===== src/rtl/pipe_stage_skid.sv =====
// rtl/pipe_stage_skid.sv - pipeline stage register with 2-entry skid buffer, valid/ready handshake and flush
//
// Carries control, data and instruction fields between two pipeline stages.
// The main entry drives out_*; a second (skid) entry absorbs one extra push
// while downstream is stalled, so in_ready can be a registered signal with no
// combinational path from in_valid or out_ready.
//
// Ports:
//   clk        in   1       clock, rising edge
//   rst        in   1       asynchronous reset, active-high
//   in_valid   in   1       upstream presents an entry
//   in_ready   out  1       stage can accept (flop output)
//   in_ctrl    in   CTRL_W  incoming control bits
//   in_data    in   DATA_W  incoming payload
//   in_inst    in   INST_W  incoming instruction
//   flush      in   1       kill all held entries, present a bubble
//   out_valid  out  1       main entry valid
//   out_ready  in   1       downstream accepts
//   out_ctrl   out  CTRL_W  main entry control, 0 in a bubble
//   out_data   out  DATA_W  main entry payload
//   out_inst   out  INST_W  main entry instruction, NOP_INST in a bubble
//   out_nop    out  1       ~out_valid
//   occupancy  out  2       entries held (0..2)

module pipe_stage_skid #(
  parameter int                CTRL_W   = 8,
  parameter int                DATA_W   = 64,
  parameter int                INST_W   = 16,
  parameter logic [INST_W-1:0] NOP_INST = 16'h0800
) (
  input  logic              clk,
  input  logic              rst,
  input  logic              in_valid,
  output logic              in_ready,
  input  logic [CTRL_W-1:0] in_ctrl,
  input  logic [DATA_W-1:0] in_data,
  input  logic [INST_W-1:0] in_inst,
  input  logic              flush,
  output logic              out_valid,
  input  logic              out_ready,
  output logic [CTRL_W-1:0] out_ctrl,
  output logic [DATA_W-1:0] out_data,
  output logic [INST_W-1:0] out_inst,
  output logic              out_nop,
  output logic [1:0]        occupancy
);

  // Encoding doubles as the occupancy count.
  typedef enum logic [1:0] {
    S_EMPTY = 2'd0,
    S_BUSY  = 2'd1,
    S_FULL  = 2'd2
  } state_t;

  state_t state_q;
  state_t state_d;

  logic              in_ready_q;

  logic [CTRL_W-1:0] main_ctrl_q;
  logic [DATA_W-1:0] main_data_q;
  logic [INST_W-1:0] main_inst_q;

  logic [CTRL_W-1:0] skid_ctrl_q;
  logic [DATA_W-1:0] skid_data_q;
  logic [INST_W-1:0] skid_inst_q;

  logic push;
  logic pop;

  // Datapath steering decided alongside the next state; at most one of the
  // main-register actions is asserted in any cycle.
  logic load_main_in;
  logic load_main_skid;
  logic clear_main;
  logic load_skid;
  logic clear_skid;

  assign out_valid = (state_q != S_EMPTY);
  assign push      = in_valid & in_ready_q;
  assign pop       = out_valid & out_ready;

  always_ff @(posedge clk or posedge rst) begin
    if (rst) begin
      state_q <= S_EMPTY;
    end else begin
      state_q <= state_d;
    end
  end

  always_comb begin
    state_d        = state_q;
    load_main_in   = 1'b0;
    load_main_skid = 1'b0;
    clear_main     = 1'b0;
    load_skid      = 1'b0;
    clear_skid     = 1'b0;

    if (flush) begin
      // Any same-cycle push is dropped; a same-cycle pop has already been
      // seen downstream, so nothing needs to be preserved.
      state_d    = S_EMPTY;
      clear_main = 1'b1;
      clear_skid = 1'b1;
    end else begin
      case (state_q)
        S_EMPTY: begin
          if (push) begin
            state_d      = S_BUSY;
            load_main_in = 1'b1;
          end
        end
        S_BUSY: begin
          if (push && pop) begin
            load_main_in = 1'b1;
          end else if (push) begin
            state_d   = S_FULL;
            load_skid = 1'b1;
          end else if (pop) begin
            state_d    = S_EMPTY;
            clear_main = 1'b1;
          end
        end
        S_FULL: begin
          // in_ready is low here, so only a pop can happen.
          if (pop) begin
            state_d        = S_BUSY;
            load_main_skid = 1'b1;
            clear_skid     = 1'b1;
          end
        end
        default: begin
          state_d    = S_EMPTY;
          clear_main = 1'b1;
          clear_skid = 1'b1;
        end
      endcase
    end
  end

  always_ff @(posedge clk or posedge rst) begin
    if (rst) begin
      in_ready_q  <= 1'b1;
      main_ctrl_q <= '0;
      main_data_q <= '0;
      main_inst_q <= NOP_INST;
      skid_ctrl_q <= '0;
      skid_data_q <= '0;
      skid_inst_q <= NOP_INST;
    end else begin
      // Registered ready: computed from the next state, never from inputs
      // directly on the output side.
      in_ready_q <= (state_d != S_FULL);

      if (load_main_in) begin
        main_ctrl_q <= in_ctrl;
        main_data_q <= in_data;
        main_inst_q <= in_inst;
      end else if (load_main_skid) begin
        main_ctrl_q <= skid_ctrl_q;
        main_data_q <= skid_data_q;
        main_inst_q <= skid_inst_q;
      end else if (clear_main) begin
        // Bubble: side-effect-free control and a NOP; payload left as is.
        main_ctrl_q <= '0;
        main_inst_q <= NOP_INST;
      end

      if (load_skid) begin
        skid_ctrl_q <= in_ctrl;
        skid_data_q <= in_data;
        skid_inst_q <= in_inst;
      end else if (clear_skid) begin
        skid_ctrl_q <= '0;
        skid_inst_q <= NOP_INST;
      end
    end
  end

  assign in_ready  = in_ready_q;
  assign out_ctrl  = main_ctrl_q;
  assign out_data  = main_data_q;
  assign out_inst  = main_inst_q;
  assign out_nop   = ~out_valid;
  assign occupancy = state_q;

endmodule

===== config.mk =====
export PLATFORM = ihp-sg13g2
export DESIGN_NAME = pipe_stage_skid
export DESIGN_NICKNAME = d
export VERILOG_FILES = /design/src/rtl/pipe_stage_skid.sv
export SDC_FILE = /design/constraint.sdc
export NUM_CORES = 1
export LEC_CHECK = 0
export ABC_CLOCK_PERIOD_IN_PS = 3300
export BUFFER_PORTS_ARGS = -buffer_cell sg13g2_buf_2
export CAP_MARGIN = 20
export CORE_MARGIN = 30
export CORE_UTILIZATION = 44
export CTS_CLUSTER_SIZE = 5
export DETAILED_ROUTE_END_ITERATION = 10
export PLACE_DENSITY = 0.71
export SYNTH_ARGS = -nofsm -noshare
export SYNTH_HDL_FRONTEND = slang
export SYNTH_SLANG_ARGS = --single-unit

===== constraint.sdc =====
create_clock -name clk -period 3.3 [get_ports clk]
set_input_delay 0.33 -clock clk [delete_from_list [all_inputs] [get_ports clk]]
set_output_delay 0.33 -clock clk [all_outputs]
set_load 0.05 [all_outputs]

## After elaboration in Yosys (flattened, before gate mapping)

Index checks and enable logic that the tools add are counted.

| word-level totals | value |
|---|---|
| register bits | 179 |
| input port bits | 93 |
| output and inout port bits | 93 |
| word-level logic and storage cells | 57 |

| operators by class | value |
|---|---|
| equality and inequality tests | 3 |
| multiplexer cells | 35 |
| bitwise gates (word level) | 3 |
| reductions and logical operators | 8 |

Operators by type and width:

| kind | count |
|---|---|
| 64-bit 2-to-1 mux | 2 |
| 16-bit 2-to-1 mux | 5 |
| 8-bit 2-to-1 mux | 5 |
| 1-bit 2-to-1 mux | 13 |
| 2-bit 2-to-1 mux | 6 |
| 1-bit case mux with 2 select lines | 3 |
| 2-bit case mux with 3 select lines | 1 |
| 2-bit nonzero test | 3 |
| 2-bit OR reduction | 2 |
| 3-bit nonzero test | 1 |
| 1-bit AND | 2 |
| 2-bit by 1-bit == test with 1-bit output, second input constant | 1 |
| 2-bit == test, second input constant | 1 |
| 2-bit zero test | 1 |
| 2-bit inequality test, second input constant | 1 |
| 1-bit logical AND | 1 |
| 1-bit NOT | 1 |

## Depth between registers and ports, before layout

Gate-level depths: netlist (run 1).

| depth | value |
|---|---|
| word-level depth | 10 |
| mapped depth | 8 |
| gate-level depth less buffers | 5 |

## Least setup slack after synthesis (run 1)

No wires, ideal clock.

| timing | value |
|---|---|
| path type | register to register |
| start | register state_q[1] (netlist: occupancy[1]) |
| end | register main_inst_q[11] (netlist: out_inst[11]) |
| setup time | 130 ps |
| data arrival time | 1,385 ps |
| data required time | 3,170 ps |
| slack | 1,786 ps |
| cell stages (with the launch flop) | 9 |
| buffers on the path | 3 |
| clock period less this slack | 1,514 ps |
| cell sequence | dfrbpq_1 -> buf_8 -> or2_1 -> inv_1 -> a22oi_1 -> or2_1 -> buf_2 -> buf_4 -> o21ai_1 |

| between the ends | value |
|---|---|
| cells in the longest elaborated chain, start to end | 8 |
| elaborated cells on any way between the ends | 20 |
| classes of those cells | eq/ne: 2; mux: 12; bitwise: 1; reduce/logical: 5 |

RTL lines:

| element | line | text |
|---|---|---|
| start, declared | 55 | `state_t state_q;` |
| start signal, assigned | 87 | `state_q <= state_d;` |
| 2-bit nonzero test (*) | 79 | `assign out_valid = (state_q != S_EMPTY);` |
| net out_valid | 39 | `output logic out_valid,` |
| 1-bit AND (*) | 81 | `assign pop = out_valid & out_ready;` |
| 1-bit 2-to-1 mux | 119, 126 |  |
| 1-bit 2-to-1 mux | 116 | `end else if (push) begin` |
| 1-bit 2-to-1 mux | 114 | `if (push && pop) begin` |
| 1-bit case mux with 2 select lines | 106 | `case (state_q)` |
| 1-bit 2-to-1 mux | 99 | `if (flush) begin` |
| 3-bit nonzero test (no source line) | - |  |
| end signal, assigned | 158 | `main_inst_q <= in_inst;` |
| end signal, assigned | 162 | `main_inst_q <= skid_inst_q;` |
| end, declared | 62 | `logic [INST_W-1:0] main_inst_q;` |

The timed path passes the listed nets; every way through them passes the cells marked *.
A chain may end at the register's enable or synchronous reset.

## Worst setup path after layout (run 1)

| timing | value |
|---|---|
| start | register in_ready_q (netlist: in_ready) |
| end | register main_data_q[16] (netlist: out_data[16]) |

| between the ends | value |
|---|---|
| cells in the longest elaborated chain, start to end | 6 |
| elaborated cells on any way between the ends | 8 |
| classes of those cells | mux: 5; bitwise: 1; reduce/logical: 2 |

RTL lines:

| element | line | text |
|---|---|---|
| start, declared | 58 | `logic in_ready_q;` |
| start signal, assigned | 153 | `in_ready_q <= (state_d != S_FULL);` |
| 1-bit AND (*) | 80 | `assign push = in_valid & in_ready_q;` |
| 1-bit logical AND | 114 |  |
| 1-bit 2-to-1 mux | 114 |  |
| 1-bit case mux with 2 select lines (*) | 106 |  |
| 1-bit 2-to-1 mux (*) | 99 |  |
| 64-bit 2-to-1 mux / 2-bit nonzero test (equally long branches) | - |  |
| end signal, assigned | 157 | `main_data_q <= in_data;` |
| end signal, assigned | 161 | `main_data_q <= skid_data_q;` |
| end, declared | 61 | `logic [DATA_W-1:0] main_data_q;` |

Every way passes the cells marked *; elsewhere a longest branch is shown, timed or not.

==> summary.md, run 1 <==
The sequential share of power was 51.6%; the vias after detailed routing was 5,090. The pre-antenna-repair detailed-routing pass consisted of 4 iterations. Along the worst path, the maximum fanout reaches 8.

At the worst endpoint, the required time is 3.55 ns. The share of synthesized area in the top cell type comes to 59.55%. For the number of buffers added by the clock tree synthesis step, the log shows 49. The most common cell in the synthesized netlist is dfrbpq_1. Number of distinct library cell variants in the gate-level netlist after synthesis: 25. The setup slack of the worst register-to-register path was 1.49 ns; the utilization after layout was 53.16%.

Summed over all failing endpoints, the final setup total negative slack is 0 ns. The core footprint is 33,090 µm². For this run, the post-layout net count is 950. The tools report the type of element launching the critical path as a flip-flop. The clock passes through at most 3 buffers. The final instance area is 17,590 µm².

The die extent in y is 242.9 µm. During I/O placement, the number of pins put on the boundary was 186. From synthesis to final layout, the design area changed by 19.47%. At the pin with the least slew margin, the transition time is 0.4684 ns. Of the cells placed in the final design, the portion with a size suffix greater than 1 is 33.64%.

Yosys attributes the largest share of cell area to dfrbpq_1, mux2_1, mux2_2. Cell internal power dissipation: 5.796 mW. The number of hold violations in the final report was 0; the maximum frequency from static timing analysis was 551.4 MHz. The routed design has 28.82 mm of wire. Between clock sinks in the finished design, the worst skew comes to 0.003149 ns.

Sequential area share after synthesis: 59.55%. Averaged over all synthesized cells, the footprint is 25.30 µm². In the synthesized netlist, the number of instances is 582. In this run the remaining antenna-violating nets after routing total 0.

Tap insertion was completed with 0 tapcells. Detailed placement finished with a half-perimeter wire length of 22.71 mm. The logs give 1.486 ns for the worst setup margin and 28.4% for the fraction of power consumed by the clock network. The placed instances occupy a cell area of 16,020 µm².

The kind of end point of the critical path is a flip-flop. The clock-pin slew on the worst setup and hold paths was 0.03 ns. The post-detailed-route wirelength per cell came out at 33.20 µm. Counting every net in the synthesized netlist gives 675.

The combinational group share of total power is 20.0%, and the starting utilization of the core area is 44.50%. The first global-routing pass estimated 42.47 mm of wire. Setup violations remaining at the end of the flow were counted as 0.

The most frequently used flop master after synthesis was dfrbpq_1. The run gives 1.308 ns as the worst setup timing slack at the placement stage. The final reports fail on fanout limit.

By count the netlist is led by dfrbpq_1, mux2_1, inv_1, mux2_2, o21ai_1. For the worst IR drop on VDD, the log shows 4.481 mV. The count of maximum capacitance violations came out at 0. Standby leakage power: 1106 nW. Relative slew slack: 81.32%. In this run the clock root is driven by a buf_8.

Max-fanout violation count: 1. In this run, post-CTS hold repair placed 0 buffers. The synthesized design contains 179 register bits. The antenna diode count was 0; the number of core rows was 48. The count of input and output buffers works out to 185. After detailed routing, the number of remaining DRC violations is 0.

The fraction of power spent switching nets is 23.34%, and the post-CTS setup-driven buffer insertion count is 0. Final hold analysis gives a worst-case slack of 0.1294 ns. The mapped netlist covers 14,730 µm². The iteration-0 DRC count of the detailed router is 167, and the floorplan die area is 59,020 µm². Clock tree synthesis found a total of 179 sinks. The total overflow left after global routing is 0. The classification of the worst setup path was flip-flop to flip-flop. The arrival time reported for the critical path endpoint is 2.06 ns. Setup repair after global routing left no endpoint under its margin.

The ratio of routed vias to standard cells is 5.864. dfrbpq_1 takes more of the synthesized area than any other cell. The clock period minus final worst setup slack came out at 1.814 ns. Overall track demand over capacity in global routing: 6.431%. Entering global routing, the biggest net connects 17 pins. At the later pin of the worst-skew pair, clock insertion delay measures 0.37 ns. TritonCTS built the clock tree. The flow ran to the end, but the final reports show violations. Dividing total power by cell area gives a power density of 429.8 nW/µm².

The initial antenna violation count is 0, and the number of max-slew violations in the final report is 0. The tightest min-delay check is of the input port to flip-flop type. The horizontal die dimension was 242.9 µm. The run gives 5,796 as the via count of the first global-routing pass. The count of H-tree levels built during CTS is 5, and the post-cts repair resize count is 0. The count of warnings emitted by yosys is 1, and the routability congestion estimate is 0.5469. The analysis attributes to net switching a power of 1.765 mW.

The final critical path takes up 54.96% of the cycle.
-- cells by family (layout without fill, tap and decap cells) --
group	after synthesis	after routing	share of synthesized area, %
compound gates	77	77	5.107
buf+inv	93	379	8.539
mux	192	192	24.27
flops	179	179	59.55
simple gates	39	39	2.329
xor+xnor	2	2	0.1972
-- critical path, cell delays in order, from the launching register on --
cell and delay, ns:
dfrbpq_1 0.18, nand2b_2 0.16, nor4_2 0.42, buf_4 0.26
buf_1 0.13, buf_1 0.21, mux2_2 0.23, mux2_1 0.11
-- cell usage in the layout, fill, tap and decap left out, drive strengths merged --
master  instances
dfrbpq        179
nand3b          1
or3             1
mux2          192
xor2            1
o21ai          49
a22oi          25
nor4            3
a21oi           2
a21o            1
nor2b           1
nand2          25
xnor2           1
buf           312
nand2b          2
inv            67
or2             5
nor2            1
-- layout make-up --
class                   instances  area (µm²)
clock buffers                  49        1504
multi-input cells             310        4699
clock inverters                13       70.76
repair buffers                263        2253
flip-flops and latches        179        8769
inverters                      54       295.7
fillers                      1744       15500
-- metrics by stage --
step	power [mW]	cells
2_1_floorplan	5.023	582
3_3_place_gp	5.439	806
3_5_place_dp	5.465	806
4_1_cts	7.624	868
5_1_grt	7.837	868
6_report	7.562	868
-- routing by layer --
layer | wire, µm | global-route usage (%) | up-vias
Metal1 | - | - | 2722
Metal2 | 14610 | 14.79 | 2328
Metal3 | 13890 | 11.26 | 40
Metal4 | 318 | 0 | 0
Metal5 | 0 | 0 | -
-- registers in the layout (all words and copies together), names as in the netlist --
signal,count
in_ready,1
occupancy,2
out_ctrl,8
skid_data_q,64
skid_ctrl_q,8
out_inst,16
skid_inst_q,16
out_data,64
-- power by group through the flow --
stage | Sequential (mW) | Clock [mW] | Combinational, mW
finish | 3.90 | 2.15 | 1.52
global route | 3.95 | 2.27 | 1.61
CTS | 3.91 | 2.18 | 1.54
detailed placement | 3.93 | 0 | 1.54
global placement | 3.92 | 0 | 1.52
floorplan | 4.43 | 0 | 0.596
-- path summary, 6_finish.rpt --
path | from | to | cells after the start
min reg2reg | out_inst[1]$_DFFE_PP0P_ | out_inst[1]$_DFFE_PP0P_ | 2
max | in_ready$_DFF_PP1_ | out_data[16]$_DFFE_PP0P_ | 7
min | in_inst[1] | skid_inst_q[1]$_DFFE_PP0P_ | 3
min in group asynchronous | rst | skid_data_q[32]$_DFFE_PP0P_ | 2
max in group asynchronous | rst | out_inst[0]$_DFFE_PP0P_ | 6
max reg2reg | in_ready$_DFF_PP1_ | out_data[16]$_DFFE_PP0P_ | 7
(Power assumes the default switching activity.)
==> run 2, diff against run 1 <==
Settings changed: ABC_CLOCK_PERIOD_IN_PS 3300 to 1900, PLACE_DENSITY 0.71 to 0.68.
Clock period 3.3 ns to 1.9 ns, I/O delays scaled along.
==> summary.md, run 2 (synthesized netlist as in run 1, its figures left out) <==
The actual slew at the worst max-slew pin is 0.2494 ns, and the area overhead of the layout relative to synthesis is 25.60%. The library cell used most frequently in the layout, excluding fill and tap cells, is buf_2. Detailed placement ended at an HPWL of 24.21 mm.

After detailed routing, the number of vias per cell comes to 6.016. The tightest hold path in the finished design has a slack of 0.02212 ns. The worst hold path was traced through 3 stages. The run gives 59,020 µm² as the floorplan die area. The checks that failed: fanout limit. The classification of the worst setup path was flip-flop to flip-flop.

Buffers placed on the I/O ports in this run total 185. On the final layout, the worst clock skew is 0.009319 ns. Clock-pin slew was measured on the worst setup and hold paths at 0.03 ns. In this run the vertical extent of the chip is 242.9 µm. Utilization after layout: 55.89%. Leaving out fill and tap cells, the most frequent cells in the layout are buf_2, dfrbpq_1, mux2_1. The setup TNS after final layout was 0 ns. The logs give 0 for the initial antenna violation count and 6.577 mV for the worst IR drop on VDD. The endpoint of the most critical register-to-register path was skid_inst_q[13]$_DFFE_PP0P_. Based on the critical path, the design can be clocked at up to 664.8 MHz. The congestion estimate from routability-driven global placement came to 0.5639. Number of hold violations in the final report: 0.

TritonCTS created 49 clock buffers. For the iteration count of the initial detailed-routing pass, the log shows 4. For this run, the post-layout net count is 1,009. The worst hold path belongs to the class input port to flip-flop. The tools report the buffer cell driving the clock tree root as buf_8.

After filler insertion, the fill cell instance count of the layout stands at 1,643. After layout, the design draws a total of 13.24 mW. The worst path meets setup with 0.3957 ns of slack.

The run gives 216 as the iteration-0 DRC count of the detailed router. The end of the worst hold path was skid_inst_q[13]$_DFFE_PP0P_. Count of pins on the block boundary: 186.

After detailed routing, the average wire length per cell comes to 33.33 µm. The routed design has 30.90 mm of wire. The overall overflow remaining after global route was 0; the cell count after placement was 816. The via count of the first global-routing pass was 6,147; the arrival time reported for the critical path endpoint was 1.73 ns. The post-CTS setup-driven buffer insertion count came out at 0.

Headroom to the max-slew limit came out at 90.05%. The logs give 0 for the remaining routing DRC violations and 0 for the count of maximum capacitance violations. The run finished, with violations left. STA puts the critical path data required time at 2.13 ns. The worst path needs 1.504 ns of the cycle, external delays included.

Hold repair after CTS inserted 32 buffers. Once placement finished, the instance area stood at 16,120 µm². The detail route stage leaves a number of antenna-violating nets equal to 0. The run gives 6.767% as the overall track demand over capacity in global routing.

The repair_antennas step left the layout with diodes totalling 0. The run gives 3 as the largest buffer count on any clock path. Setup violations remaining at the end of the flow were counted as 0.

The first global-routing pass estimated 45.34 mm of wire. The setup slack of the worst register-to-register path was 0.40 ns. For this floorplan the total number of well-tap instances is 0. Before CTS, the worst setup slack after placement is 0.3988 ns. The largest net degree at the start of global routing is 17, and the vias after detailed routing is 5,577. The final instance area was 18,500 µm²; the number of clock sinks seen by CTS was 179. The logs give 0 for the post-cts repair resize count and 1074 nW for the standby leakage power. Measured along the x axis, the die boundary spans 242.9 µm. The number of max-slew violations in the final report was 0. In this run the critical register-to-register path is launched from occupancy[1]$_DFF_PP0_. The run gives 5 as the count of H-tree levels built during CTS. Setup repair after global routing left no endpoint under its margin.

The run gives 1 as the max-fanout violation count. The part of the cycle the worst path needs is 79.17%, and the clock latency of the later-clocked register in the worst-skew pair is 0.37 ns. Number of core rows: 48. Type of element launching the critical path: a flip-flop. TritonCTS built the clock tree. Of all nets on the critical path, the largest fanout is 8. The count of cells along the worst register-to-register path is 8.

The power density over the cells came out at 715.8 nW/µm². Cells with a size suffix above 1 make up 32.58% of the layout. STA classifies the critical path endpoint as a flip-flop. For the final non-filler cell total, the log shows 927.

The launch instance of the worst min-delay path was in_inst[13]. Once the floorplan was initialized, standard cells occupied 44.50% of the core. The core region is 33,090 µm².
[run 2: changes by cell type in the layout (fill, tap and decap cells not counted), sizes merged]
cell,previous run,this run
buf,312,322
dlygate4sd3,0,49
[run 2: routing by layer]
layer   wire, µm  GRT usage (%)
Metal2     16060          16.01
Metal3     14550          11.51
Metal5         1              0
Metal4       289              0
[run 2: critical path, stage by stage (launching register included)]
cell	delay [ns]
dfrbpq_1	0.25
nand2b_1	0.12
nor4_1	0.15
buf_2	0.16
buf_2	0.14
buf_1	0.16
buf_1	0.22
nand2_1	0.10
o21ai_1	0.06
[run 2: layout make-up]
| class | instances | area [µm²] | share of cell area, % |
|---|---|---|---|
| flip-flops and latches | 179 | 8769 | 47.41 |
| multi-input cells | 310 | 4699 | 25.41 |
| repair buffers | 322 | 3153 | 17.05 |
| clock buffers | 49 | 1504 | 8.132 |
| clock inverters | 13 | 70.76 | 0.3826 |
| inverters | 54 | 299.4 | 1.619 |
[run 2: how the worst max path moves through the flow]
| stage | start | end | slack, ns |
|---|---|---|---|
| after floorplan | occupancy[1]$_DFF_PP0_ | out_inst[11]$_DFFE_PP1P_ | 0.39 |
| after global placement | in_valid | out_data[14]$_DFFE_PP0P_ | 0.47 |
| after detailed placement | occupancy[1]$_DFF_PP0_ | skid_inst_q[13]$_DFFE_PP0P_ | 0.40 |
| after CTS | occupancy[1]$_DFF_PP0_ | skid_inst_q[13]$_DFFE_PP0P_ | 0.37 |
| after global routing | occupancy[0]$_DFF_PP0_ | skid_inst_q[13]$_DFFE_PP0P_ | 0.27 |
| final | occupancy[1]$_DFF_PP0_ | skid_inst_q[13]$_DFFE_PP0P_ | 0.40 |
[run 2: report_power, final]
part           switching [mW]  total [mW]  internal [mW]
sequential              0.350        6.79           6.44
combinational            1.56        2.73           1.17
clock                    1.20        3.72           2.52
